<file path="src/rtl/inv_chain_pkg.sv">
// Shared types and constants for the inverter-chain monitor.
// Error bit positions, the monitor FSM states and the pending-edge FIFO entry layout.
package inv_chain_pkg;

   localparam int ERR_SPUR = 0;
   localparam int ERR_POL  = 1;
   localparam int ERR_OVF  = 2;
   localparam int ERR_TMO  = 3;

   localparam int WARMUP_CYCLES = 3;

   // Widest timestamp the FIFO entry can carry; the top stores CNT_W bits zero-extended.
   localparam int MAX_CNT_W = 32;

   typedef enum logic {
      WARMUP = 1'b0,
      TRACK  = 1'b1
   } state_t;

   typedef struct packed {
      logic [MAX_CNT_W-1:0] ts;
      logic                 level;
   } fifo_entry_t;

endpackage

</file>
<file path="src/rtl/inv_chain_monitor_edge_sync.sv">
// Two-flop synchronizer plus history flop for one asynchronous level.
// Edge is visible 2-3 cycles after the raw change; no backpressure.
module edge_sync (
   input  logic clk,
   input  logic rst,
   input  logic din,
   output logic level,
   output logic edge_pulse
);

   logic s1_q, s2_q, hist_q;
   logic s1_d, s2_d, hist_d;

   always_comb begin
      s1_d   = din;
      s2_d   = s1_q;
      hist_d = s2_q;
   end

   always_ff @(posedge clk or posedge rst) begin
      if (rst) begin
         s1_q   <= 1'b0;
         s2_q   <= 1'b0;
         hist_q <= 1'b0;
      end else begin
         s1_q   <= s1_d;
         s2_q   <= s2_d;
         hist_q <= hist_d;
      end
   end

   assign level      = s2_q;
   assign edge_pulse = s2_q ^ hist_q;

endmodule

</file>
<file path="src/rtl/inv_chain_monitor.sv">
// Matches chain stimulus edges to chain output edges: latency, polarity, spurious/missing/overflow errors.
// Results registered one cycle after edge detection; no backpressure, edges beyond the FIFO are dropped and counted.
module inv_chain_monitor #(
   parameter int CNT_W   = 16,
   parameter int DEPTH   = 4,
   parameter int INVERT  = 1,
   parameter int TIMEOUT = 64
) (
   input  logic             clk,
   input  logic             reset,
   input  logic             chain_in,
   input  logic             chain_out,
   output logic             lat_valid,
   output logic [CNT_W-1:0] lat_cycles,
   output logic [CNT_W-1:0] max_lat,
   output logic [CNT_W-1:0] edge_count,
   output logic [CNT_W-1:0] err_count,
   output logic [3:0]       err_flags
);
   import inv_chain_pkg::*;

   localparam int               PTR_W    = $clog2(DEPTH);
   localparam logic [PTR_W:0]   FULL_CNT = (PTR_W+1)'(DEPTH);
   localparam logic [CNT_W-1:0] TMO_LIM  = CNT_W'(TIMEOUT);
   localparam logic             INV_BIT  = (INVERT != 0);
   localparam logic [1:0]       WARM_END = 2'(WARMUP_CYCLES - 1);

   logic in_lvl, in_edge, out_lvl, out_edge;

   edge_sync u_sync_in (
      .clk        (clk),
      .rst        (reset),
      .din        (chain_in),
      .level      (in_lvl),
      .edge_pulse (in_edge)
   );

   edge_sync u_sync_out (
      .clk        (clk),
      .rst        (reset),
      .din        (chain_out),
      .level      (out_lvl),
      .edge_pulse (out_edge)
   );

   state_t     state_q, state_d;
   logic [1:0] warm_q, warm_d;
   logic       track_en;

   always_ff @(posedge clk or posedge reset) begin
      if (reset) begin
         state_q <= WARMUP;
         warm_q  <= 2'd0;
      end else begin
         state_q <= state_d;
         warm_q  <= warm_d;
      end
   end

   // Warm-up lets the synchronizer history settle so reset-release levels never count as edges.
   always_comb begin
      state_d = state_q;
      warm_d  = warm_q;
      if (state_q == WARMUP) begin
         if (warm_q == WARM_END) begin
            state_d = TRACK;
            warm_d  = 2'd0;
         end else begin
            warm_d = warm_q + 2'd1;
         end
      end
   end

   always_comb begin
      track_en = (state_q == TRACK);
   end

   logic [CNT_W-1:0] ts_q, ts_d;
   fifo_entry_t      fifo_q [DEPTH];
   fifo_entry_t      fifo_d [DEPTH];
   logic [PTR_W-1:0] wr_ptr_q, wr_ptr_d, rd_ptr_q, rd_ptr_d;
   logic [PTR_W:0]   cnt_q, cnt_d;

   logic             lat_valid_q, lat_valid_d;
   logic [CNT_W-1:0] lat_cycles_q, lat_cycles_d;
   logic [CNT_W-1:0] max_lat_q, max_lat_d;
   logic [CNT_W-1:0] edge_count_q, edge_count_d;
   logic [CNT_W-1:0] err_count_q, err_count_d;
   logic [3:0]       err_flags_q, err_flags_d;

   fifo_entry_t      head;
   fifo_entry_t      push_entry;
   logic [CNT_W-1:0] head_age;
   logic             fifo_empty;
   logic             do_pop, do_push;
   logic             spur, pol, ovf, tmo;
   logic [2:0]       err_inc;
   logic [CNT_W:0]   err_sum;
   logic [3:0]       new_flags;

   always_comb begin
      ts_d         = ts_q + CNT_W'(1);
      fifo_d       = fifo_q;
      wr_ptr_d     = wr_ptr_q;
      rd_ptr_d     = rd_ptr_q;
      cnt_d        = cnt_q;
      lat_valid_d  = 1'b0;
      lat_cycles_d = lat_cycles_q;
      max_lat_d    = max_lat_q;
      edge_count_d = edge_count_q;
      err_count_d  = err_count_q;
      err_flags_d  = err_flags_q;
      do_pop       = 1'b0;
      do_push      = 1'b0;
      spur         = 1'b0;
      pol          = 1'b0;
      ovf          = 1'b0;
      tmo          = 1'b0;
      new_flags    = 4'b0000;

      head       = fifo_q[rd_ptr_q];
      head_age   = CNT_W'(MAX_CNT_W'(ts_q) - head.ts);
      fifo_empty = (cnt_q == '0);
      push_entry = '{ts: MAX_CNT_W'(ts_q), level: in_lvl};

      if (track_en) begin
         if (out_edge) begin
            if (fifo_empty) begin
               spur = 1'b1;
            end else begin
               do_pop       = 1'b1;
               lat_valid_d  = 1'b1;
               lat_cycles_d = head_age;
               if (head_age > max_lat_q) begin
                  max_lat_d = head_age;
               end
               if (edge_count_q != '1) begin
                  edge_count_d = edge_count_q + CNT_W'(1);
               end
               pol = (out_lvl != (head.level ^ INV_BIT));
            end
         end else if (!fifo_empty && (head_age > TMO_LIM)) begin
            do_pop = 1'b1;
            tmo    = 1'b1;
         end

         // Fullness is judged after this cycle's pop, so a pop frees room for a same-cycle push.
         if (in_edge) begin
            if ((cnt_q - (PTR_W+1)'(do_pop)) == FULL_CNT) begin
               ovf = 1'b1;
            end else begin
               do_push = 1'b1;
            end
         end
      end

      if (do_push) begin
         fifo_d[wr_ptr_q] = push_entry;
         wr_ptr_d         = wr_ptr_q + PTR_W'(1);
      end
      if (do_pop) begin
         rd_ptr_d = rd_ptr_q + PTR_W'(1);
      end
      cnt_d = cnt_q + (PTR_W+1)'(do_push) - (PTR_W+1)'(do_pop);

      new_flags[ERR_SPUR] = spur;
      new_flags[ERR_POL]  = pol;
      new_flags[ERR_OVF]  = ovf;
      new_flags[ERR_TMO]  = tmo;
      err_flags_d         = err_flags_q | new_flags;

      err_inc = {2'b00, spur} + {2'b00, pol} + {2'b00, ovf} + {2'b00, tmo};
      err_sum = {1'b0, err_count_q} + (CNT_W+1)'(err_inc);
      if (err_sum[CNT_W]) begin
         err_count_d = '1;
      end else begin
         err_count_d = err_sum[CNT_W-1:0];
      end
   end

   always_ff @(posedge clk or posedge reset) begin
      if (reset) begin
         ts_q     <= '0;
         wr_ptr_q <= '0;
         rd_ptr_q <= '0;
         cnt_q    <= '0;
         for (int i = 0; i < DEPTH; i++) begin
            fifo_q[i] <= '0;
         end
         lat_valid_q  <= 1'b0;
         lat_cycles_q <= '0;
         max_lat_q    <= '0;
         edge_count_q <= '0;
         err_count_q  <= '0;
         err_flags_q  <= 4'b0000;
      end else begin
         ts_q         <= ts_d;
         wr_ptr_q     <= wr_ptr_d;
         rd_ptr_q     <= rd_ptr_d;
         cnt_q        <= cnt_d;
         fifo_q       <= fifo_d;
         lat_valid_q  <= lat_valid_d;
         lat_cycles_q <= lat_cycles_d;
         max_lat_q    <= max_lat_d;
         edge_count_q <= edge_count_d;
         err_count_q  <= err_count_d;
         err_flags_q  <= err_flags_d;
      end
   end

   assign lat_valid  = lat_valid_q;
   assign lat_cycles = lat_cycles_q;
   assign max_lat    = max_lat_q;
   assign edge_count = edge_count_q;
   assign err_count  = err_count_q;
   assign err_flags  = err_flags_q;

endmodule

</file>
<file path="config.mk">
export PLATFORM = ihp-sg13g2
export DESIGN_NAME = inv_chain_monitor
export DESIGN_NICKNAME = d
export VERILOG_FILES = /design/src/rtl/inv_chain_pkg.sv /design/src/rtl/inv_chain_monitor_edge_sync.sv /design/src/rtl/inv_chain_monitor.sv
export SDC_FILE = /design/constraint.sdc
export NUM_CORES = 1
export LEC_CHECK = 0
export ABC_AREA = 1
export BUFFER_PORTS_ARGS = -buffer_cell sg13g2_buf_2
export CAP_MARGIN = 25
export CORE_MARGIN = 35
export CORE_UTILIZATION = 30
export CTS_CLUSTER_DIAMETER = 100
export CTS_CLUSTER_SIZE = 8
export DETAILED_ROUTE_END_ITERATION = 10
export GPL_TIMING_DRIVEN = 0
export MAX_ROUTING_LAYER = Metal4
export PLACE_DENSITY = 0.52
export RECOVER_POWER = 25
export SLEW_MARGIN = 20
export SYNTH_ARGS = -nofsm -noshare
export SYNTH_HDL_FRONTEND = slang
export SYNTH_SLANG_ARGS = --single-unit
</file>
<file path="constraint.sdc">
create_clock -name clk -period 4.15 [get_ports clk]
set_input_delay 0.415 -clock clk [delete_from_list [all_inputs] [get_ports clk]]
set_output_delay 0.415 -clock clk [all_outputs]
set_load 0.005 [all_outputs]
</file>
# == Yosys cells after proc, flatten, opt, wreduce, memory -nomap -nowiden ==
# Index checks and enable logic that the tools add are counted.
# word_totals
ff_bits,233
in_bits,4
output_inout_bits,69
wordCells,93
# op_classes
add_sub_neg,13
n_lt_le_gt_ge,5
eq_ne,4
n_mux,31
bitwise_logic,7
n_reduce_logical,7
# ops
cell,n
bitwise mux 132 bit,1
binary-select mux 33 bit (select 2 bit),1
demux 33 bit (select 2 bit),1
two-way mux 17 bit,2
two-way mux 33 bit,1
"adder 16 x 1 -> 16 bit, second input constant",2
two-way mux 1 bit,23
adder 16 x 3 -> 17 bit,1
> comparator 16 bit,1
"> comparator 16 x 7 -> 1 bit, second input constant",1
two-way mux 16 bit,1
"!= test 16 bit, second input constant",1
subtractor 16 bit,1
AND reduction 4 bit,2
"adder 2 x 1 -> 2 bit, second input constant",3
adder 3 x 1 -> 3 bit,2
">= comparator 3 bit, second input constant",2
NOT 2 -> 3 bit,2
subtractor 3 x 1 -> 3 bit,2
OR 4 bit,1
adder 2 x 1 -> 3 bit,1
"== test 3 bit, second input constant",1
zero test 3 bit,1
"less-than comparator 3 x 1 -> 1 bit, second input constant",1
other kinds (9),12

# == Depth between registers and ports, before layout ==
# Gate-level depths: netlist of the first run.
# logic_depth
word_depth,19
depth_mapped,40
ltp_nobuf,37

# == Cells and area by module ==
# A second synthesis of the first run with hierarchy kept.
# hier_totals
hier_cells,928
area_unflattened_um2,14932.3
# by_module_without_submodules
mod,n_inst,cells_per_inst,area_each_um2,seq_area_each_um2
inv_chain_monitor,1,918,14598.4,7985.2
edge_sync,2,5,166.9,147.0

# == Least setup slack after synthesis of the first run ==
# Ideal clock, no wire load.
# synth_path
path_type,register to register
from,register rd_ptr_q[0]
to,"register err_count_q[7], in the netlist err_count[7]"
setup_time_ns,0.118
t_arrival_ns,3.477
required_ns,4.032
slack_ns,0.556
path_stages_with_launch,38
n_path_buf,4
period_less_slack_ns,3.594
path_cell_list,dfrbpq_1 > buf_16 > buf_8 > o21ai_1 > nand2_1 > nand2_1 > inv_1 > nor2b_2 > nand3_1 > nand2_2 > nand3_1 > nand2_2 > nand3_1 > nand2_2 > nand3_1 > nand2_2 > nand2_1 > xor2_1 > (+2 left out) > nand2_2 > nor2_2 > nand3_1 > a21oi_2 > nand4_1 > nand2_2 > xor2_1 > nor2b_2 > nor2b_2 > nor3_2 > nand4_1 > nor3_2 > nand4_1 > nor3_2 > nand3_1 > buf_4 > buf_16 > nand2_2
# synth_between
elab_chain_len,19
elab_cells_between_ends,27
classes_between,add/sub (6); order compare (1); eq/ne (2); mux (15); bitwise (2); reduce/logical (1)
# synth_rtl
item,line,source
from (decl),inv_chain_monitor.sv:81,"logic [PTR_W-1:0] wr_ptr_q, wr_ptr_d, rd_ptr_q, rd_ptr_d;"
from (signal assigned),inv_chain_monitor.sv:199,rd_ptr_q <= rd_ptr_d;
NOT 2 -> 3 bit (implied by the code) *,inv_chain_monitor.sv:121,head = fifo_q[rd_ptr_q];
binary-select mux 33 bit (select 2 bit) *,inv_chain_monitor.sv:121,
two-way mux 17 bit (implied by the code) * (2 in a row),inv_chain_monitor.sv:121,
subtractor 16 bit,inv_chain_monitor.sv:122,head_age = CNT_W'(MAX_CNT_W'(ts_q) - head.ts);
> comparator 16 x 7 -> 1 bit,inv_chain_monitor.sv:142,end else if (!fifo_empty && (head_age > TMO_LIM)) begin
logical AND 1 bit,inv_chain_monitor.sv:142,
two-way mux 1 bit,inv_chain_monitor.sv:142,
two-way mux 1 bit,inv_chain_monitor.sv:127,if (out_edge) begin
(+3 left out),--,
two-way mux 1 bit,inv_chain_monitor.sv:149,if ((cnt_q - (PTR_W+1)'(do_pop)) == FULL_CNT) begin
two-way mux 1 bit,inv_chain_monitor.sv:148,if (in_edge) begin
two-way mux 1 bit,inv_chain_monitor.sv:126,if (track_en) begin
adder 2 x 1 -> 3 bit,inv_chain_monitor.sv:172,"err_inc = {2'b00, spur} + {2'b00, pol} + {2'b00, ovf} + {2'b00, tmo};"
adder 3 x 1 -> 3 bit *,inv_chain_monitor.sv:172,
adder 16 x 3 -> 17 bit *,inv_chain_monitor.sv:173,"err_sum = {1'b0, err_count_q} + (CNT_W+1)'(err_inc);"
two-way mux 16 bit *,inv_chain_monitor.sv:174,if (err_sum[CNT_W]) begin
via err_count_d[7],inv_chain_monitor.sv:88,"logic [CNT_W-1:0] err_count_q, err_count_d;"
to (signal assigned),inv_chain_monitor.sv:206,err_count_q <= err_count_d;
to (decl),inv_chain_monitor.sv:88,
# The timed path passes the listed nets; every way through them passes the cells marked *. The select of a mux whose other input is x is not followed.
# A chain may end at the register's enable or synchronous reset.

# == Worst setup path in the final report of the first run ==
# layout_path
from,register rd_ptr_q[0]
to,"register err_count_q[6], in the netlist err_count[6]"
# The elaborated chain is that of the path after synthesis.

==> reports/qor.yml, run 1 <==
status: "complete, but fails checks"
violations: "max-fanout violations"
p_total_uw: 7197
yosysWarnings: 1
drt-total-wl_um: 33280
synthMuxAreaShare_pct: 0.4878
worstSetupStartpointType: "flip-flop"
min_from: "chain_in"
num_rows: 58
ys_seq_elements: 169
setup_violations: 0
diodes: 0
synth_top_cell_area_share_pct: 55.65
cts_tree: "built"
routedWlPerCell_um: 27.99
whs_endpoint: "u_sync_in.s1_q$_DFF_PP0_"
synthCells: 911
grt_usage_pct: 7.065
ys.flop_type: "dfrbpq_1"
clk_pin_slew_worst_paths_ps: 30
io_buffers: 72
final-max-slew-violation-count: 0
netlist_area_um2: 14880
rsz0062_at_grt: "yes"
tap_cells: 0
antenna_left: 0
crit_path_max_fanout: 8
nNetsFinal: 1186
synth_top_area_cell: "dfrbpq_1"
vias: 6867
reg2reg_to: "err_count[6]$_DFF_PP0_"
grt_pass1_vias: 7286
rr_worst_depth: 46
synth_top_cells_by_area: "dfrbpq_1 (56%), nand2_1 (9.4%), o21ai_1 (6.6%), xnor2_1 (5.1%), a21oi_1 (4.0%)"
synth_nets: 915
grt_start_max_net_pins: 17
synth_comb_area_leader: "simple AND/OR/NAND/NOR gates"
cts_max_level: 5
drv_fanout: 1
place_ws_ps: -1105
die_y_um: 292.7
max-slew-margin-rel_pct: 87.71
critPathBufInv: 15
hold_depth: 1
grt_pass1_wl_um: 50630
design.core.area_um2: 48720
fin_ws_ps: 183.3
clkSinkCount: 169
synthTopCellsByCount: "nand2_1 (193), dfrbpq_1 (169), o21ai_1 (109), inv_1 (83), a21oi_1 (66)"
irDropWorstVdd_v: 0.01585
avgSynthCellArea_um2: 16.33
drv_cap: 0
cpPeakStageDelay_ps: 200
dr.pass1.iters: 4
cts_root_buf: "buf_8"
required_ps: 4410
viasPerCell: 5.775
r2r_slack_ps: 180
crit_path_end_kind: "flip-flop"
arrival_ps: 4220
drc: 0
fp.dieArea_um2: 85670
cp_top_family: "simple AND/OR/NAND/NOR gates"
grt.overflow.total: 0
synth_most_common_cell: "nand2_1"
final-hold-violation-count: 0
numCtsBuffers: 49
path_common_cell: "buf_1"
timing.final.crit_share_pct: 95.58
reg2reg_from: "rd_ptr_q[0]$_DFFE_PP0P_"
p_per_area_nw_per_um2: 387.4
cts_buffer_depth: 3
max_freq_ghz: 0.2521
cts_hold_buf: 0
synth-simple-area-share_pct: 20.11
skew_ps: 8.112
initial_core_util_pct: 30.54
period_minus_slack_ps: 3967
synth_xor_area_share_pct: 6.342
clk_latency_ps: 370
crit_type: "reg -> reg"
min_path_type: "in -> reg"
ios: 73
worst_pin_slew_ps: 308.3
drt_iter0_markers: 238
syn_to_final_growth_pct: 24.87
die_w_um: 292.7
antenna_found_initial: 0
critPathSlowestCell: "dfrbpq_2"
synth_cell_types: 32
synth_compound_area_share_pct: 11.56
power.leakage_uw: 2.004
seq_area_frac_synth_pct: 55.65
gp_congestion: 0.6144
hpwlAfterDp_um: 24630
drive_gt1_share_pct: 17.66
==> layout by cell type, fill, tap and decap left out, types with 5 or more instances in the layout <==
master    count
dfrbpq_1    168
nand2b_1     14
nand2_1     182
buf_2        84
a21oi_1      61
nand4_1       8
nor3_1        8
nand3_1      46
buf_16       24
o21ai_1     109
inv_1        89
nor2b_1      15
a21oi_2       8
nor2_1       42
nor2b_2       6
nand2_2      30
a22oi_1       7
buf_1       153
buf_8        40
xor2_1       13
nor2_2        5
xnor2_1      52
==> sequential cells by signal, indices dropped and copies added, names as in the netlist, 2 cells and up <==
name        flops
err_flags       4
warm_q          2
ts_q           16
err_count      16
wr_ptr_q        2
fifo_q         68
edge_count     16
max_lat        16
lat_cycles     16
cnt_q           3
rd_ptr_q        2
==> kinds of logic after synthesis <==
kind of cell              count (synthesis)
DFF                                     169
muxes                                     4
and+or+nand+nor                         367
buffers and inverters                   120
AOI/OAI and AO/OA                       186
xor gates and xnor gates                 65
==> power breakdown <==
group,total [µW],internal [µW],switching (µW)
sequential,2920,2760,159
clock,1700,1150,550
combinational,2580,1150,1420
total,7200,5060,2130
==> per-stage QoR <==
| stage | util, % | hold WS [ps] | setup TNS [ps] | std cells | cell area (µm²) |
|---|---|---|---|---|---|
| 2_1_floorplan | - | 183.6 | 0 | 911 | 14880 |
| 6_report | 38.13 | 132.7 | 0 | 1189 | 18580 |
| 3_5_place_dp | 32.74 | 184.8 | -22860 | 1041 | 15950 |
| 5_1_grt | 38.13 | 99.91 | -1631 | 1189 | 18580 |
| 4_1_cts | 37.06 | 111.2 | 0 | 1159 | 18060 |
| 3_3_place_gp | 31.88 | 185.1 | -116510 | 983 | 15530 |
==> final cells by class <==
| type | instances | area [µm²] |
|---|---|---|
| Timing Repair Buffer | 220 | 1960 |
| Buffer | 35 | 484.4 |
| Clock inverter | 9 | 48.99 |
| Sequential cell | 169 | 8281 |
| Inverter | 85 | 482.6 |
| Fill cell | 3056 | 30150 |
| Clock buffer | 49 | 1504 |
| Multi-Input combinational cell | 622 | 5817 |
==> what timing repair did <==
action | 4_1_cts | 5_1_grt
gates cloned | 0 | 0
endpoints found under the hold margin | 0 | 0
setup buffers | 60 | 38
pin swaps | 23 | 31
resized for setup | 27 | 40
endpoints found under the setup margin | 80 | 31
==> layer usage <==
layer / vias up / routed length (µm) / global-route usage (%)
Metal2: 3139 / 17530 / 11.95
Metal4: 0 / 404 / 0
Metal3: 78 / 15350 / 8.802
Metal1: 3650 / - / -
Metal5: - / 0 / -
==> worst max-delay path by stage <==
stage,from,endpoint,slack [ps],cells past startpoint
floorplan,rd_ptr_q[0]$_DFFE_PP0P_,err_count[7]$_DFF_PP0_,560,37
global placement,reset,lat_cycles[2]$_DFFE_PP0P_,-760,2
detailed placement,rd_ptr_q[0]$_DFFE_PP0P_,err_count[5]$_DFF_PP0_,-1100,36
CTS,rd_ptr_q[0]$_DFFE_PP0P_,err_count[5]$_DFF_PP0_,10,37
global route,rd_ptr_q[0]$_DFFE_PP0P_,err_count[6]$_DFF_PP0_,-150,45
finish,rd_ptr_q[0]$_DFFE_PP0P_,err_count[6]$_DFF_PP0_,180,46
(Power assumes the default switching activity.)
==> run 2, diff against run 1 <==
ABC_CLOCK_PERIOD_IN_PS = 4790   (was not set)
CTS_BUF_LIST = sg13g2_buf_8   (was not set)
clock period = 4.79 ns   (was 4.15 ns; I/O delays follow)
==> run 2 against run 1 <==
Net effect: the flow still finishes with violations (max-fanout violations); cell area is 6.9% lower; critical path type unchanged; first-iteration DRC count rose by 6.3%; cell count down 6.3%; count of clock-buffer cells in the layout is the same; register-to-register slack better by 110 ps.
==> reports/qor.yml, run 2 (synthesis results as in run 1) <==
status: "complete, but fails checks"  # unchanged
violations: "max-fanout violations"  # unchanged
switching_share_pct: 30.08  # was 29.64%
initial_core_util_pct: 30.54  # unchanged
place_ws_ps: -465.0  # was -1105 ps
cts_root_buf: "buf_8"  # unchanged
placed_cell_area_um2: 15950  # unchanged
required_ps: 4980  # was 4410 ps
final_common_cell: "nand2_1"  # unchanged
regMostFlops: "fifo_q"  # unchanged
vias: 6544  # was 6,867
p_seq_share_pct: 45.8  # was 40.5%
holdWs_ps: 192.1  # was 132.7 ps
power.leakage_uw: 2.052  # was 2.004 µW
fin_ws_ps: 296.1  # was 183.3 ps
final-hold-violation-count: 0  # unchanged
skew_ps: 7.521  # was 8.112 ps
tap_cells: 0  # unchanged
reg2reg_from: "rd_ptr_q[0]$_DFFE_PP0P_"  # unchanged
grt.overflow.total: 0  # unchanged
viasPerCell: 5.874  # was 5.775
drt-metal2-wl_um: 16120  # was 17,530 µm
clkSinkCount: 169  # unchanged
gp_congestion: 0.6144  # unchanged
numCtsBuffers: 49  # unchanged
stdcell_count: 1114  # was 1,189
p_switching_uw: 1657  # was 2133 µW
setup_violations: 0  # unchanged
critPathSlowestCell: "dfrbpq_1"  # was dfrbpq_2
rsz0062_at_grt: "no"  # was yes
p_int_uw: 3850  # was 5062 µW
cts_max_level: 5  # unchanged
grt_start_max_net_pins: 17  # unchanged
most-common-layout-cells: "nand2_1 (193), dfrbpq_1 (169), o21ai_1 (109)"  # was nand2_1 (182), dfrbpq_1 (168), buf_1 (153)
die_w_um: 292.7  # unchanged
drt-total-wl_um: 32020  # was 33,280 µm
drv_fanout: 1  # unchanged
setup.worst_path.start: "rd_ptr_q[0]$_DFFE_PP0P_"  # unchanged
reg2reg_to: "err_count[10]$_DFF_PP0_"  # was err_count[6]$_DFF_PP0_
final_area_um2: 17290  # was 18,580 µm²
finalSetupTns_ps: 0  # unchanged
path_common_cell: "buf_2"  # was buf_1
cts_buffer_depth: 3  # unchanged
final-max-slew-violation-count: 0  # unchanged
max_freq_ghz: 0.2225  # was 0.2521 GHz
nNetsFinal: 1111  # was 1,186
antenna_found_initial: 0  # unchanged
syn_to_final_growth_pct: 16.24  # was 24.87%
placed_cells: 1041  # unchanged
antenna_left: 0  # unchanged
grt_pass1_vias: 7060  # was 7,286
drive_gt1_share_pct: 14.72  # was 17.66%
drc: 0  # unchanged
grt_pass1_wl_um: 48960  # was 50,630 µm
io_buffers: 72  # unchanged
irDropWorstVdd_v: 0.01017  # was 0.01585 V
crit_path_end_kind: "flip-flop"  # unchanged
routedWlPerCell_um: 28.74  # was 27.99 µm
p_comb_share_pct: 32.6  # was 35.8%
p_per_area_nw_per_um2: 318.6  # was 387.4 nW/µm²
worst_pin_slew_ps: 291.2  # was 308.3 ps
diodes: 0  # unchanged
clk_pin_slew_worst_paths_ps: 30  # about the same
ios: 73  # unchanged
crit_path_max_fanout: 8  # unchanged
clk_latency_ps: 310  # was 370 ps
num_rows: 58  # unchanged
fp.dieArea_um2: 85670  # unchanged
drt_iter0_markers: 253  # was 238
design.core.area_um2: 48720  # unchanged
drv_cap: 0  # unchanged
crit_type: "reg -> reg"  # unchanged
worstSetupStartpointType: "flip-flop"  # unchanged
die_y_um: 292.7  # unchanged
wl_metal3_um: 15220  # was 15,350 µm
period_minus_slack_ps: 4494  # was 3967 ps
cts_tree: "built"  # unchanged
timing.final.crit_share_pct: 93.82  # was 95.58%
arrival_ps: 4680  # was 4220 ps
largest_reg_flops: 68  # unchanged
grt_usage_pct: 6.860  # was 7.065%
r2r_slack_ps: 300  # was 180 ps
rr_worst_depth: 39  # was 46
dr.pass1.iters: 4  # unchanged
max-slew-margin-rel_pct: 88.38  # was 87.71%
endpoint: "err_count[10]$_DFF_PP0_"  # was err_count[6]$_DFF_PP0_
wl_metal4_um: 679  # was 404 µm
pwr-share-clk_pct: 21.6  # was 23.6%
cpPeakStageDelay_ps: 230  # was 200 ps
hpwlAfterDp_um: 24630  # unchanged
min_path_type: "reg -> reg"  # was in -> reg
run 2: changes by cell type in the layout (fill, tap and decap cells not counted), sizes merged:
cell	delta
buf	-75
run 2: worst min path at each step:
stage	depth (start not counted)	to	start	slack, ps
2_1_floorplan	0	u_sync_in.level$_DFF_PP0_	u_sync_in.s1_q$_DFF_PP0_	180
3_3_place_gp	0	u_sync_out.level$_DFF_PP0_	u_sync_out.s1_q$_DFF_PP0_	190
3_5_place_dp	0	u_sync_out.level$_DFF_PP0_	u_sync_out.s1_q$_DFF_PP0_	180
4_1_cts	0	u_sync_out.level$_DFF_PP0_	u_sync_out.s1_q$_DFF_PP0_	190
5_1_grt	0	u_sync_out.level$_DFF_PP0_	u_sync_out.s1_q$_DFF_PP0_	200
6_report	0	u_sync_out.level$_DFF_PP0_	u_sync_out.s1_q$_DFF_PP0_	190
run 2: timing repair:
item	CTS	global route
gates resized for setup	4	12
setup endpoints to repair	16	16
pin swaps	2	10
hold buffers	0	0
setup buffers	4	11
run 2: layout make-up:
| cell class | instances | area [µm²] |
|---|---|---|
| timing repair buffer | 145 | 1187 |
| clock inverter | 9 | 48.99 |
| fill | 3156 | 31430 |
| sequential | 169 | 8279 |
| inverter | 85 | 479.0 |
| buffer | 35 | 393.7 |
| multi-input combinational | 622 | 5752 |
| clock buffer | 49 | 1156 |
run 2: metal layers:
layer,share of wire (%),up-vias,global-route usage (%)
Metal1,-,3493,-
Metal2,50,2981,11.28
Metal3,48,70,8.810
Metal4,2.1,0,0
Metal5,0,-,-
run 2: power groups by stage:
| stage | logic, µW | clock network, µW | registers [µW] |
|---|---|---|---|
| floorplan | 1160 | 0 | 2530 |
| global placement | 1690 | 0 | 2560 |
| detailed placement | 1780 | 0 | 2540 |
| CTS | 1790 | 1200 | 2530 |
| global route | 2050 | 1270 | 2550 |
| finish | 1800 | 1190 | 2520 |
run 2: critical path, delay by kind of cell (launching register included):
family	cells	cell delay, ps
compound gates	3	380
buf+inv	13	1430
flops	1	230
xor+xnor	2	280
simple gates	21	2040
run 2: through the flow:
stage / power [µW] / utilization [%]
floorplan: 3697 / -
global placement: 4254 / 31.88
detailed placement: 4323 / 32.74
CTS: 5523 / 35.29
global route: 5867 / 35.50
finish: 5509 / 35.50
